==> src/rtl/dac_mux_pkg.sv <==
// Shared types and constants for the DAC7611 / 8-way mux scan controller.
// FSM encoding, DAC pin indices, timing constants and channel-search helpers.
package dac_mux_pkg;

   typedef enum logic [2:0] {
      S_IDLE,
      S_CLEAR,
      S_SHIFT,
      S_LD_SETUP,
      S_LOAD,
      S_SETTLE,
      S_DWELL,
      S_GAP
   } scan_state_e;

   localparam int CLK_IDX = 3;
   localparam int SDI_IDX = 2;
   localparam int LD_IDX  = 1;
   localparam int CLR_IDX = 0;

   localparam int DAC_BITS  = 12;
   localparam int NUM_CH    = 8;
   localparam int BIT_CYC   = 4;
   localparam int LD_CYC    = 2;
   localparam int SHIFT_CYC = DAC_BITS * BIT_CYC;
   localparam int SER_LAST  = SHIFT_CYC + 2 * LD_CYC - 1;

   localparam logic [3:0] DAC_IDLE = 4'b1111;

   // lowest enabled channel
   function automatic logic [2:0] lowest_ch(
      input logic [NUM_CH-1:0] mask
   );
      logic [2:0] r;
      r = '0;
      for (int i = NUM_CH - 1; i >= 0; i--)
         if (mask[i]) r = i[2:0];
      return r;
   endfunction

   // {wrapped, ch}: next enabled channel above cur, wrapping 7->0
   function automatic logic [3:0] next_ch(
      input logic [NUM_CH-1:0] mask,
      input logic [2:0]        cur
   );
      logic [3:0] r;
      logic [3:0] idx;
      logic       found;
      r     = {1'b1, cur};
      found = 1'b0;
      for (int i = 1; i <= NUM_CH; i++) begin
         idx = {1'b0, cur} + i[3:0];
         if (!found && mask[idx[2:0]]) begin
            found = 1'b1;
            r     = idx;
         end
      end
      return r;
   endfunction

endpackage

==> src/rtl/dac_mux_scan_ctrl_serializer.sv <==
// DAC7611 serial loader: 12 bits MSB first at clk/4, LD setup and LD pulse.
// Runs 52 cycles after go; pins rest at idle level otherwise.
module dac7611_serializer
   import dac_mux_pkg::*;
(
   input  logic                clk,
   input  logic                reset,
   input  logic                go,
   input  logic [DAC_BITS-1:0] code,
   output logic                sclk,
   output logic                sdi,
   output logic                ld,
   output logic                done
);

   logic                busy_q, busy_d;
   logic [5:0]          cnt_q, cnt_d;
   logic [DAC_BITS-1:0] sr_q, sr_d;
   logic                shifting;

   // latch code on go, then step the bit/phase counter
   always_comb begin
      busy_d = busy_q;
      cnt_d  = cnt_q;
      sr_d   = sr_q;
      if (go) begin
         busy_d = 1'b1;
         cnt_d  = '0;
         sr_d   = code;
      end else if (busy_q) begin
         cnt_d = cnt_q + 6'd1;
         if (shifting && cnt_q[1:0] == 2'(BIT_CYC - 1))
            sr_d = {sr_q[DAC_BITS-2:0], 1'b0};
         if (cnt_q == 6'(SER_LAST)) begin
            busy_d = 1'b0;
            cnt_d  = '0;
         end
      end
   end

   // serializer state
   always_ff @(posedge clk or negedge reset) begin
      if (!reset) begin
         busy_q <= 1'b0;
         cnt_q  <= '0;
         sr_q   <= '0;
      end else begin
         busy_q <= busy_d;
         cnt_q  <= cnt_d;
         sr_q   <= sr_d;
      end
   end

   assign shifting = busy_q && (cnt_q < 6'(SHIFT_CYC));
   assign sclk = shifting ? cnt_q[1] : 1'b1;
   assign sdi  = shifting ? sr_q[DAC_BITS-1] : 1'b1;
   assign ld   = !(busy_q && cnt_q >= 6'(SHIFT_CYC + LD_CYC));
   assign done = busy_q && (cnt_q == 6'(SER_LAST));

endmodule

==> src/rtl/dac_mux_scan_ctrl.sv <==
// Scan scheduler: per-channel DAC load, settle, mux dwell, gap, clear.
// Define DAC_SCAN_STATS_EN to add the scan_count pass counter output.
module dac_mux_scan_ctrl
   import dac_mux_pkg::*;
#(
   parameter int unsigned SETTLE_CYC = 20,
   parameter int unsigned DWELL_CYC  = 100,
   parameter int unsigned GAP_CYC    = 4,
   parameter int unsigned CLR_CYC    = 2
) (
   input  logic                clk,
   input  logic                reset,
   input  logic                wr_en,
   input  logic [2:0]          wr_ch,
   input  logic [DAC_BITS-1:0] wr_data,
   input  logic [NUM_CH-1:0]   ch_mask,
   input  logic                start,
   input  logic                continuous,
   input  logic                stop,
   input  logic                clr_req,
   output logic [3:0]          dac_signals_4,
   output logic [NUM_CH-1:0]   mux_signals,
   output logic                busy,
   output logic [2:0]          cur_ch,
   output logic                ch_done
`ifdef DAC_SCAN_STATS_EN
   ,
   output logic [15:0]         scan_count
`endif
);

   scan_state_e         state_q, state_d;
   logic [9:0]          cnt_q, cnt_d;
   logic [2:0]          ch_q, ch_d, nch_q, nch_d;
   logic                aclr_q, aclr_d;
   logic                clr_pend_q, clr_pend_d;
   logic                stop_pend_q, stop_pend_d;
   logic [DAC_BITS-1:0] codes_q [NUM_CH];
   logic [DAC_BITS-1:0] codes_d [NUM_CH];
   logic                go, cnt_z, clr_eff, stop_eff, boundary;
   logic [3:0]          nxt;
   logic                ser_clk, ser_sdi, ser_ld, ser_done;

   assign cnt_z    = (cnt_q == '0);
   assign clr_eff  = clr_pend_q | clr_req;
   assign stop_eff = stop_pend_q | stop;
   assign nxt      = next_ch(ch_mask, ch_q);
   assign boundary = (state_q == S_GAP) && cnt_z;

   dac7611_serializer u_ser (
      .clk   (clk),
      .reset (reset),
      .go    (go),
      .code  (codes_q[ch_d]),
      .sclk  (ser_clk),
      .sdi   (ser_sdi),
      .ld    (ser_ld),
      .done  (ser_done)
   );

   // code RAM writes and pending clear/stop latches
   always_comb begin
      codes_d = codes_q;
      if (wr_en) codes_d[wr_ch] = wr_data;
      clr_pend_d  = clr_eff &&
                    !(state_d == S_CLEAR && state_q != S_CLEAR);
      stop_pend_d = stop_eff && (state_q != S_IDLE) &&
                    (state_d != S_IDLE);
   end

   // state and datapath registers
   always_ff @(posedge clk or negedge reset) begin
      if (!reset) begin
         state_q     <= S_IDLE;
         cnt_q       <= '0;
         ch_q        <= '0;
         nch_q       <= '0;
         aclr_q      <= 1'b0;
         clr_pend_q  <= 1'b0;
         stop_pend_q <= 1'b0;
         for (int i = 0; i < NUM_CH; i++) codes_q[i] <= '0;
      end else begin
         state_q     <= state_d;
         cnt_q       <= cnt_d;
         ch_q        <= ch_d;
         nch_q       <= nch_d;
         aclr_q      <= aclr_d;
         clr_pend_q  <= clr_pend_d;
         stop_pend_q <= stop_pend_d;
         codes_q     <= codes_d;
      end
   end

   // next state, phase timer and channel scheduling
   always_comb begin
      state_d = state_q;
      cnt_d   = cnt_z ? cnt_q : cnt_q - 10'd1;
      ch_d    = ch_q;
      nch_d   = nch_q;
      aclr_d  = aclr_q;
      go      = 1'b0;
      unique case (state_q)
         S_IDLE: begin
            if (clr_eff) begin
               state_d = S_CLEAR;
               cnt_d   = 10'(CLR_CYC - 1);
               aclr_d  = 1'b0;
            end else if (start && !stop && ch_mask != '0) begin
               state_d = S_SHIFT;
               cnt_d   = 10'(SHIFT_CYC - 1);
               ch_d    = lowest_ch(ch_mask);
               go      = 1'b1;
            end
         end
         S_CLEAR: begin
            if (cnt_z) begin
               if (aclr_q) begin
                  state_d = S_SHIFT;
                  cnt_d   = 10'(SHIFT_CYC - 1);
                  ch_d    = nch_q;
                  go      = 1'b1;
               end else begin
                  state_d = S_IDLE;
                  ch_d    = '0;
               end
            end
         end
         S_SHIFT: if (cnt_z) begin
            state_d = S_LD_SETUP;
            cnt_d   = 10'(LD_CYC - 1);
         end
         S_LD_SETUP: if (cnt_z) begin
            state_d = S_LOAD;
            cnt_d   = 10'(LD_CYC - 1);
         end
         S_LOAD: if (ser_done) begin
            state_d = S_SETTLE;
            cnt_d   = 10'(SETTLE_CYC - 1);
         end
         S_SETTLE: if (cnt_z) begin
            state_d = S_DWELL;
            cnt_d   = 10'(DWELL_CYC - 1);
         end
         S_DWELL: if (cnt_z) begin
            state_d = S_GAP;
            cnt_d   = 10'(GAP_CYC - 1);
         end
         S_GAP: begin
            if (cnt_z) begin
               if (stop_eff || ch_mask == '0) begin
                  state_d = S_IDLE;
                  ch_d    = '0;
               end else if (clr_eff) begin
                  state_d = S_CLEAR;
                  cnt_d   = 10'(CLR_CYC - 1);
                  nch_d   = nxt[2:0];
                  aclr_d  = !(nxt[3] && !continuous);
               end else if (nxt[3] && !continuous) begin
                  state_d = S_IDLE;
                  ch_d    = '0;
               end else begin
                  state_d = S_SHIFT;
                  cnt_d   = 10'(SHIFT_CYC - 1);
                  ch_d    = nxt[2:0];
                  go      = 1'b1;
               end
            end
         end
         default: state_d = S_IDLE;
      endcase
   end

   // pin and status outputs from current state
   always_comb begin
      dac_signals_4          = DAC_IDLE;
      dac_signals_4[CLK_IDX] = ser_clk;
      dac_signals_4[SDI_IDX] = ser_sdi;
      dac_signals_4[LD_IDX]  = ser_ld;
      dac_signals_4[CLR_IDX] = (state_q != S_CLEAR);
      mux_signals = '0;
      if (state_q == S_DWELL) mux_signals[ch_q] = 1'b1;
      busy    = (state_q != S_IDLE);
      cur_ch  = ch_q;
      ch_done = boundary;
   end

`ifdef DAC_SCAN_STATS_EN
   logic [15:0] scnt_q, scnt_d;
   logic        pass_done;

   assign pass_done = boundary && !stop_eff &&
                      (ch_mask != '0) && nxt[3];

   // count completed passes
   always_comb begin
      scnt_d = scnt_q + 16'(pass_done);
   end

   // pass counter register
   always_ff @(posedge clk or negedge reset) begin
      if (!reset) scnt_q <= '0;
      else        scnt_q <= scnt_d;
   end

   assign scan_count = scnt_q;
`endif

endmodule

==> config.mk <==
export PLATFORM = ihp-sg13g2
export DESIGN_NAME = dac_mux_scan_ctrl
export DESIGN_NICKNAME = d
export VERILOG_FILES = /design/src/rtl/dac_mux_pkg.sv /design/src/rtl/dac_mux_scan_ctrl_serializer.sv /design/src/rtl/dac_mux_scan_ctrl.sv
export SDC_FILE = /design/constraint.sdc
export NUM_CORES = 1
export LEC_CHECK = 0
export BUFFER_PORTS_ARGS = -buffer_cell sg13g2_buf_4
export CORE_UTILIZATION = 57
export CTS_BUF_LIST = sg13g2_buf_16
export DETAILED_ROUTE_END_ITERATION = 8
export GPL_ROUTABILITY_DRIVEN = 0
export HOLD_SLACK_MARGIN = 0.08
export PLACE_DENSITY = 0.78
export REMOVE_ABC_BUFFERS = 1
export SYNTH_ARGS = -nofsm -noshare
export SYNTH_HDL_FRONTEND = slang
export SYNTH_SLANG_ARGS = --single-unit
==> constraint.sdc <==
create_clock -name clk -period 6.8 [get_ports clk]
set_input_delay 1.7 -clock clk [delete_from_list [all_inputs] [get_ports clk]]
set_output_delay 1.7 -clock clk [all_outputs]
set_load 0.03 [all_outputs]
==> flow_summary.json, run 1 <==
{
  "status": "complete, but fails checks",
  "failed_checks": "max-fanout violations",
  "grt-ovfl-total": 0,
  "num_vias": 5935,
  "grt_use_metal2_pct": 25.8,
  "drv_cap": 0,
  "clock_power_share_pct": 42.3,
  "wl_per_cell_um": 31.9,
  "seq_power_share_pct": 42.9,
  "drv_fanout": 1,
  "synth_xor_area_share_pct": 1.24,
  "row_count": 41,
  "port_buffers": 46,
  "finalInstanceArea_sq_um": 16700,
  "ys_seq_area_share_pct": 47.6,
  "drc": 0,
  "place_ws_ns": 2.23,
  "combPwrFrac_pct": 14.9,
  "synth_comb_area_leader": "multiplexers",
  "cts-root-buf": "buf_16",
  "layout-drive-gt1-share_pct": 15.5,
  "hold_ws_ns": 0.291,
  "cp_slowest_stage_delay_ns": 0.41,
  "power_density_nw_per_um2": 198,
  "cts-hold-fix-buffers": 0,
  "rr_worst_depth": 15,
  "setup_viol": 0,
  "cts-buffers-inserted": 49,
  "grtUsagemetal4_pct": 0.217,
  "coreArea_sq_um": 24300,
  "clk_pin_slew_ns": 0.02,
  "p_sw_mw": 0.674,
  "cp-endpoint": "u_ser.sr_q[4]",
  "syn_area_sq_um": 14100,
  "min_period_ns": 4.36,
  "start_kind": "input pin",
  "clkLatencyLatePin_ns": 0.29,
  "setup_slack_ns": 2.44,
  "tap_cells": 0,
  "metal2Wirelength_mm": 14.2,
  "fin_setup_tns_ns": 0,
  "synth_compound_area_share_pct": 7.09,
  "antenna_found_initial": 0,
  "worstPathMaxFanout": 8,
  "grt_pass1_wl_mm": 42.0,
  "worst_setup_path_end_kind": "register",
  "n_fill_cell": 1007,
  "tritoncts": "built",
  "placed_area_sq_um": 14400,
  "initial_utilization_pct": 57.9,
  "dpl.hpwl_mm": 18.8,
  "grt-busiest-layer": "Metal2",
  "synthMuxAreaShare_pct": 22.1,
  "path_cells": "buf_4 -> mux2_1 -> mux2_1 -> a221oi_1 -> nand4_1 -> nor4_2 -> o21ai_1 -> a22oi_1 -> nor2_2 -> inv_4 -> buf_1 -> mux4_1 -> nand2_1 -> nand4_1",
  "fmax_ghz": 0.229,
  "route.metal3.wl_mm": 10.9,
  "drtIter0Drc": 465,
  "vias_per_cell": 7.23,
  "synth.distinct_cells": 37,
  "fin_skew_ns": 0.0105,
  "ant_nets": 0,
  "cts_max_path_buffers": 3,
  "worstReg2RegStart": "cur_ch[1]",
  "mostFrequentLayoutCells": "137 x dfrbpq_1, 136 x mux2_1, 59 x buf_1, 49 x buf_16, 47 x nand2_1",
  "yosys_warnings": 1,
  "r2r-end": "u_ser.sr_q[4]",
  "diodes": 0,
  "synthSimpleGateAreaFrac_pct": 15.5,
  "die_h_um": 192,
  "dpl.cell_count": 763,
  "wl_mm": 26.2,
  "cts_htree_levels": 5,
  "p_int_mw": 2.63,
  "grt_max_degree": 17,
  "cts_setup_buffers": 0,
  "ys_ff_latch": 137,
  "grtUsagemetal3_pct": 14.2,
  "cts_sinks": 137,
  "slew_violations": 0,
  "swShare_pct": 20.4,
  "layout.nets": 844,
  "synth_top_flop_cell": "dfrbpq_1",
  "slew_headroom_pct": 80.7,
  "p_leak_nw": 639,
  "cp.required_ns": 6.94,
  "worst_slew_pin_slew_ns": 0.484,
  "die_area_sq_um": 37000,
  "first_global_vias": 6113,
  "peakVddDrop_mv": 3.19,
  "route.metal4.wl_mm": 1.08,
  "critPathSlowestCell": "a221oi_1",
  "crit_start": "ch_mask[6]",
  "grt_usage_pct": 9.76,
  "stdcell_count": 821,
  "timing.final.crit_share_pct": 64.2,
  "final_common_cell": "dfrbpq_1",
  "p_total_mw": 3.31,
  "hp-class": "reg2reg",
  "crit_arrival_ns": 4.51,
  "die_x_um": 192,
  "finalHoldViolCount": 0,
  "pin_count": 47,
  "ctsResizeCount": 0,
  "drt-pass1-iter-count": 4,
  "critical_path_class": "in2reg",
  "avgSynthCellArea_sq_um": 19.2,
  "rsz0062_at_grt": "false",
  "fin_util_pct": 68.6,
  "ff2ff_setup_slack_ns": 3.37,
  "syn_inst": 733,
  "area_growth_pct": 18.4
}
## critical path, delay by kind of cell
| family | cells | cell delay [ns] |
|---|---|---|
| AOI/OAI and AO/OA | 3 | 0.75 |
| buffers and inverters | 3 | 0.53 |
| muxes | 3 | 0.58 |
| and+or+nand+nor | 5 | 0.91 |
## worst min-delay path by stage
stage / start / endpoint / slack, ns / cells after the start
4_1_cts: cnt_q[9] / cnt_q[9] / 0.29 / 2
5_1_grt: nch_q[1] / nch_q[1] / 0.31 / 2
2_1_floorplan: nch_q[1] / nch_q[1] / 0.26 / 2
3_3_place_gp: cnt_q[9] / cnt_q[9] / 0.28 / 2
6_report: cnt_q[9] / cnt_q[9] / 0.29 / 2
3_5_place_dp: cnt_q[9] / cnt_q[9] / 0.28 / 2
## synthesized netlist by cell type (all sizes together), types with 16 or more instances
cell	instances	share of area [%]
a21oi	23	1.5
a22oi	24	1.8
buf	75	5.5
dfrbpq	137	48
inv	22	0.93
mux2	136	18
mux4	17	4.6
nand2	68	4.0
nand4	17	1.3
nor2	49	2.7
nor3	22	1.4
o21ai	28	1.8
or2	16	1.0
## registers in the layout, summed over array words and instances, names as in the netlist
name and count:
u_ser.sr_q 12, stop_pend_q 1, clr_pend_q 1, u_ser.cnt_q 6
cur_ch 3, u_ser.busy_q 1, nch_q 3, codes_q 96
aclr_q 1, state_q 3, cnt_q 10
## logic make-up (layout without fill, tap and decap cells)
logic type      after synthesis  in the layout
simple gates                239            239
mux                         153            153
flops                       137            137
buf+inv                      97            185
compound gates               95             95
xor+xnor                     12             12
## final cells by class
| cell class | instances | area [sq um] | area share, % |
|---|---|---|---|
| clock inverter | 9 | 49.0 | 0.294 |
| clock buffer | 49 | 2220 | 13.3 |
| timing repair buffer | 105 | 1100 | 6.57 |
| sequential | 137 | 6710 | 40.2 |
| multi-input combinational | 499 | 6470 | 38.8 |
| inverter | 22 | 131 | 0.783 |
## power by group through the flow
stage	Clock [mW]	Combinational, mW	Sequential (mW)
6_report	1.40	0.491	1.42
5_1_grt	1.44	0.538	1.43
4_1_cts	1.40	0.488	1.42
3_5_place_dp	0	0.481	1.42
3_3_place_gp	0	0.469	1.41
2_1_floorplan	0	0.353	1.40
## per-layer routing
metal	vias to the layer above	share of wire (%)
Metal1	2888	-
Metal2	2838	54
Metal3	209	42
Metal4	0	4.1
Metal5	-	0
Power figures use the tool's default switching activity.
==> run 2: changes to the inputs <==
==> constraint.sdc (replaced) <==
create_clock -name clk -period 4.3 [get_ports clk]
set_input_delay 1.075 -clock clk [delete_from_list [all_inputs] [get_ports clk]]
set_output_delay 1.075 -clock clk [all_outputs]
set_load 0.03 [all_outputs]
==> run 2 against run 1 <==
  * The flow still finishes with violations (max-fanout violations)
  * Power rose by 58%
  * Count of clock-buffer cells in the layout is the same
  * Worst setup slack got worse by 1.8 ns
  * Sequential share of layout area decreased by 0.057 points
  * Final cell count unchanged
  * Clock power rose by 58%
  * Final area is 0.14% higher
  * Sequential power grew 58%
  * Worst hold slack better by 0.0015 ns
  * Register-to-register slack lost 2.4 ns
  * Critical endpoint is now u_ser.sr_q[9]
  * Largest power group unchanged
==> flow_summary.json, run 2 (synthesized netlist as in run 1, its figures left out) <==
{
  "status": "complete, but fails checks",
  "failed_checks": "max-fanout violations",
  "top_regs": "codes_q: 96 flops, u_ser.sr_q: 12 flops, cnt_q: 10 flops",
  "final_common_cell": "dfrbpq_1",
  "hp-class": "reg2reg",
  "cp.required_ns": 4.44,
  "fmax_ghz": 0.271,
  "grt_usage_pct": 9.55,
  "port_buffers": 46,
  "drt-pass1-iter-count": 5,
  "drc": 0,
  "finalInstanceArea_sq_um": 16700,
  "fin_util_pct": 68.7,
  "cts-buffers-inserted": 49,
  "num_vias": 5814,
  "diodes": 0,
  "first_global_vias": 5965,
  "p_total_mw": 5.23,
  "cts-root-buf": "buf_16",
  "wl_mm": 25.9,
  "die_area_sq_um": 37000,
  "worst_slew_pin_slew_ns": 0.555,
  "die_x_um": 192,
  "worst_setup_path_end_kind": "register",
  "vias_per_cell": 7.08,
  "cts_sinks": 137,
  "tritoncts": "built",
  "dpl.hpwl_mm": 18.3,
  "rsz0062_at_grt": "false",
  "cts_max_path_buffers": 3,
  "crit_arrival_ns": 3.83,
  "drtIter0Drc": 344,
  "initial_utilization_pct": 57.9,
  "n_fill_cell": 1037,
  "tap_cells": 0,
  "setup_viol": 0,
  "row_count": 41,
  "min_period_ns": 3.69,
  "ant_nets": 0,
  "clk_pin_slew_ns": 0.02,
  "placed_area_sq_um": 14400,
  "cts_htree_levels": 5,
  "worstPathMaxFanout": 8,
  "layout.nets": 844,
  "cts_setup_buffers": 0,
  "clkLatencyLatePin_ns": 0.28,
  "grt_max_degree": 17,
  "finalHoldViolCount": 0,
  "largest_reg_flops": 96,
  "setup_slack_ns": 0.611,
  "die_h_um": 192,
  "pin_count": 47,
  "fin_skew_ns": 0.00601,
  "p_leak_nw": 631,
  "grt-ovfl-total": 0,
  "area_growth_pct": 18.5,
  "grt_pass1_wl_mm": 41.1,
  "peakVddDrop_mv": 3.08,
  "antenna_found_initial": 0,
  "start_kind": "input pin",
  "timing.final.crit_share_pct": 85.8,
  "power_density_nw_per_um2": 313,
  "coreArea_sq_um": 24300,
  "drv_fanout": 1,
  "critical_path_class": "in2reg",
  "drv_cap": 0,
  "mostFrequentLayoutCells": "137 x dfrbpq_1, 136 x mux2_1, 54 x buf_1, 49 x buf_16, 47 x nand2_1",
  "layout-drive-gt1-share_pct": 16.1,
  "ctsResizeCount": 0,
  "top_register": "codes_q",
  "place_ws_ns": 0.462,
  "slew_headroom_pct": 77.9,
  "slew_violations": 0,
  "cts-hold-fix-buffers": 0,
  "wl_per_cell_um": 31.5
}
run 2: cell types whose count changed in the layout (fill, tap and decap cells not counted):
cell / change
buf_1: -5
buf_2: +4
buf_8: +1
run 2: area by class of cell:
type / instances / area (sq um) / area share, %
Inverter: 22 / 131 / 0.782
Sequential cell: 137 / 6710 / 40.2
Clock buffer: 49 / 2220 / 13.3
Multi-Input combinational cell: 499 / 6470 / 38.7
Clock inverter: 9 / 49.0 / 0.293
Timing Repair Buffer: 105 / 1120 / 6.70
run 2: layer usage:
layer   share of wire (%)  wire, um  global-route usage (%)  up-vias
Metal2                 55     14200                    25.0     2766
Metal1                  -         -                       -     2888
Metal3                 42     10900                    14.2      158
Metal4                3.1       801                   0.169        2
Metal5              0.015         4                       0        -
run 2: where the power goes:
part	internal (mW)	total [mW]	switching (mW)
registers	2.11	2.24	0.133
clock network	1.65	2.21	0.556
logic	0.402	0.779	0.377
total	4.16	5.23	1.07
run 2: worst max-delay path: stages:
cell	delay, ns
buf_4	0.07
mux2_1	0.13
mux2_1	0.13
a221oi_1	0.42
nand4_1	0.41
nor4_2	0.24
o21ai_1	0.22
a22oi_1	0.22
nor2_2	0.11
inv_4	0.09
buf_2	0.26
mux4_1	0.30
nand2_1	0.05
nand4_1	0.10
run 2: stage by stage:
stage | hold WS, ns | std cells | TNS, ns
after floorplan | 0.262 | 658 | -0.0488
after global routing | 0.312 | 821 | 0
after CTS | 0.296 | 821 | 0
after global placement | 0.277 | 763 | 0
after detailed placement | 0.290 | 763 | 0
final | 0.292 | 821 | 0
run 2: worst paths after layout:
| path | endpoint | slack [ns] | cells after the start | start |
|---|---|---|---|---|
| worst max-delay path | u_ser.sr_q[9] | 0.61 | 14 | ch_mask[6] |
| worst min-delay path | nch_q[0] | 0.29 | 2 | nch_q[0] |
| worst max register to register | u_ser.sr_q[9] | 0.93 | 14 | cur_ch[0] |
| worst min register to register | nch_q[0] | 0.29 | 2 | nch_q[0] |
| max in group asynchronous | u_ser.cnt_q[5] | 2.32 | 5 | reset |
| min in group asynchronous | codes_q[52] | 1.00 | 1 | reset |
==> run 3: changes to the inputs <==
--- a/config.mk
+++ b/config.mk
@@ -6,7 +6,8 @@
 export NUM_CORES = 1
 export LEC_CHECK = 0
 export BUFFER_PORTS_ARGS = -buffer_cell sg13g2_buf_4
-export CORE_UTILIZATION = 57
+export CORE_ASPECT_RATIO = 0.5
+export CORE_UTILIZATION = 55
 export CTS_BUF_LIST = sg13g2_buf_16
 export DETAILED_ROUTE_END_ITERATION = 8
 export GPL_ROUTABILITY_DRIVEN = 0
==> constraint.sdc (replaced) <==
create_clock -name clk -period 3.38 [get_ports clk]
set_input_delay 0.845 -clock clk [delete_from_list [all_inputs] [get_ports clk]]
set_output_delay 0.845 -clock clk [all_outputs]
set_load 0.03 [all_outputs]
==> run 3 against run 2 <==
  * The run still ends with max-fanout violations unresolved
  * Flip-flop and latch count did not move
  * Clock skew rose by 0.0024 ns
  * Critical path depth rose by 1
  * Via count rose by 4.0%
  * Final area rose by 0.41%
  * Final cell count rose by 0.85%
  * First-iteration DRC count rose by 61%
  * Largest cell class unchanged
  * Critical endpoint unchanged
  * Worst setup slack got worse by 0.23 ns
==> flow_summary.json, run 3 (synthesized netlist as in run 1, its figures left out) <==
{
  "status": "complete, but fails checks",
  "failed_checks": "max-fanout violations",
  "port_buffers": 46,
  "p_leak_nw": 664,
  "clkLatencyLatePin_ns": 0.29,
  "worstPathMaxFanout": 8,
  "layout-drive-gt1-share_pct": 16.2,
  "clk_pin_slew_ns": 0.02,
  "cts_htree_levels": 5,
  "area_growth_pct": 19.0,
  "rsz0062_at_grt": "false",
  "grt_max_degree": 17,
  "grt-ovfl-total": 0,
  "drv_cap": 0,
  "start_kind": "register",
  "peakVddDrop_mv": 3.62,
  "fmax_ghz": 0.334,
  "mostFrequentLayoutCells": "137 x dfrbpq_1, 136 x mux2_1, 59 x buf_1, 49 x buf_16, 47 x nand2_1",
  "largest_reg_flops": 96,
  "fin_setup_tns_ns": 0,
  "cts-root-buf": "buf_16",
  "fin_skew_ns": 0.00843,
  "die_area_sq_um": 38700,
  "dpl.hpwl_mm": 18.4,
  "route.metal4.wl_mm": 1.30,
  "die_x_um": 261,
  "top_register": "codes_q",
  "cts_sinks": 137,
  "setup_slack_ns": 0.383,
  "grt_usage_pct": 9.43,
  "pin_count": 47,
  "layout.nets": 851,
  "power_density_nw_per_um2": 399,
  "slew_violations": 0,
  "final_common_cell": "dfrbpq_1",
  "first_global_vias": 6166,
  "tritoncts": "built",
  "setup_viol": 0,
  "vias_per_cell": 7.30,
  "cts_setup_buffers": 0,
  "min_period_ns": 3.00,
  "hp-class": "reg2reg",
  "crit_arrival_ns": 3.14,
  "drc": 0,
  "critical_path_class": "reg2reg",
  "num_vias": 6044,
  "drt-pass1-iter-count": 5,
  "tap_cells": 0,
  "timing.final.crit_share_pct": 88.7,
  "hp-start": "nch_q[1]",
  "ctsResizeCount": 0,
  "wl_per_cell_um": 32.5,
  "cts-buffers-inserted": 49,
  "cp.required_ns": 3.52,
  "route.metal3.wl_mm": 11.4,
  "diodes": 0,
  "die_h_um": 148,
  "drv_fanout": 1,
  "metal2Wirelength_mm": 14.2,
  "place_ws_ns": 0.260,
  "worstReg2RegStart": "cur_ch[0]",
  "grt_pass1_wl_mm": 43.0,
  "top_regs": "codes_q: 96 flops, u_ser.sr_q: 12 flops, cnt_q: 10 flops",
  "p_total_mw": 6.70,
  "antenna_found_initial": 0,
  "cts-hold-fix-buffers": 0,
  "ant_nets": 0,
  "slew_headroom_pct": 77.8,
  "initial_utilization_pct": 56.9,
  "coreArea_sq_um": 24800,
  "row_count": 29,
  "crit_start": "cur_ch[0]",
  "worst_setup_path_end_kind": "register",
  "finalHoldViolCount": 0,
  "wl_mm": 26.9,
  "cts_max_path_buffers": 3,
  "drtIter0Drc": 553,
  "worst_slew_pin_slew_ns": 0.556
}
[run 3: changes by cell type in the layout (fill, tap and decap cells not counted), sizes merged]
cell  previous run  this run
buf            154       161
[run 3: layer usage]
layer / GRT usage, % / share of wire, %
Metal5: 0 / 0.052
Metal4: 0.242 / 4.8
Metal3: 13.9 / 42
Metal2: 24.9 / 53
[run 3: power breakdown]
group          switching, mW  internal (mW)
sequential             0.180           2.68
clock                  0.706           2.10
combinational          0.508          0.520
total                   1.39           5.30
[run 3: worst paths after layout]
kind | cells after the start | endpoint | slack [ns]
hold reg to reg | 2 | nch_q[1] | 0.29
max in group asynchronous | 5 | codes_q[88] | 1.78
setup reg to reg | 15 | u_ser.sr_q[9] | 0.38
min in group asynchronous | 1 | codes_q[69] | 0.76
hold / removal | 2 | nch_q[1] | 0.29
setup / recovery | 15 | u_ser.sr_q[9] | 0.38
[run 3: cell type report]
class                      instances  area (sq um)
timing repair buffer             112          1190
clock buffer                      49          2220
sequential                       137          6710
multi-input combinational        499          6470
clock inverter                     9          49.0
fill                            1015          8010
inverter                          22           131
[run 3: worst max-delay path: stages (launching register included)]
cell and delay [ns]:
dfrbpq_1 0.27, buf_1 0.22, buf_1 0.24, mux2_1 0.19, a221oi_1 0.10, o21ai_1 0.25
nand2b_1 0.24, nor4_2 0.19, o21ai_1 0.14, buf_1 0.13, buf_1 0.13, o21ai_1 0.24
nor2_2 0.18, buf_2 0.17, nand2_2 0.04, nand4_1 0.12
[run 3: stage by stage]
| stage | hold WS (ns) | std cells | utilization (%) | cell area [sq um] |
|---|---|---|---|---|
| after floorplan | 0.262 | 658 | - | 13300 |
| final | 0.289 | 828 | 67.7 | 16800 |
| after detailed placement | 0.280 | 770 | 58.5 | 14500 |
| after global placement | 0.273 | 770 | 58.5 | 14500 |
| after CTS | 0.286 | 828 | 67.7 | 16800 |
| after global routing | 0.296 | 828 | 67.7 | 16800 |
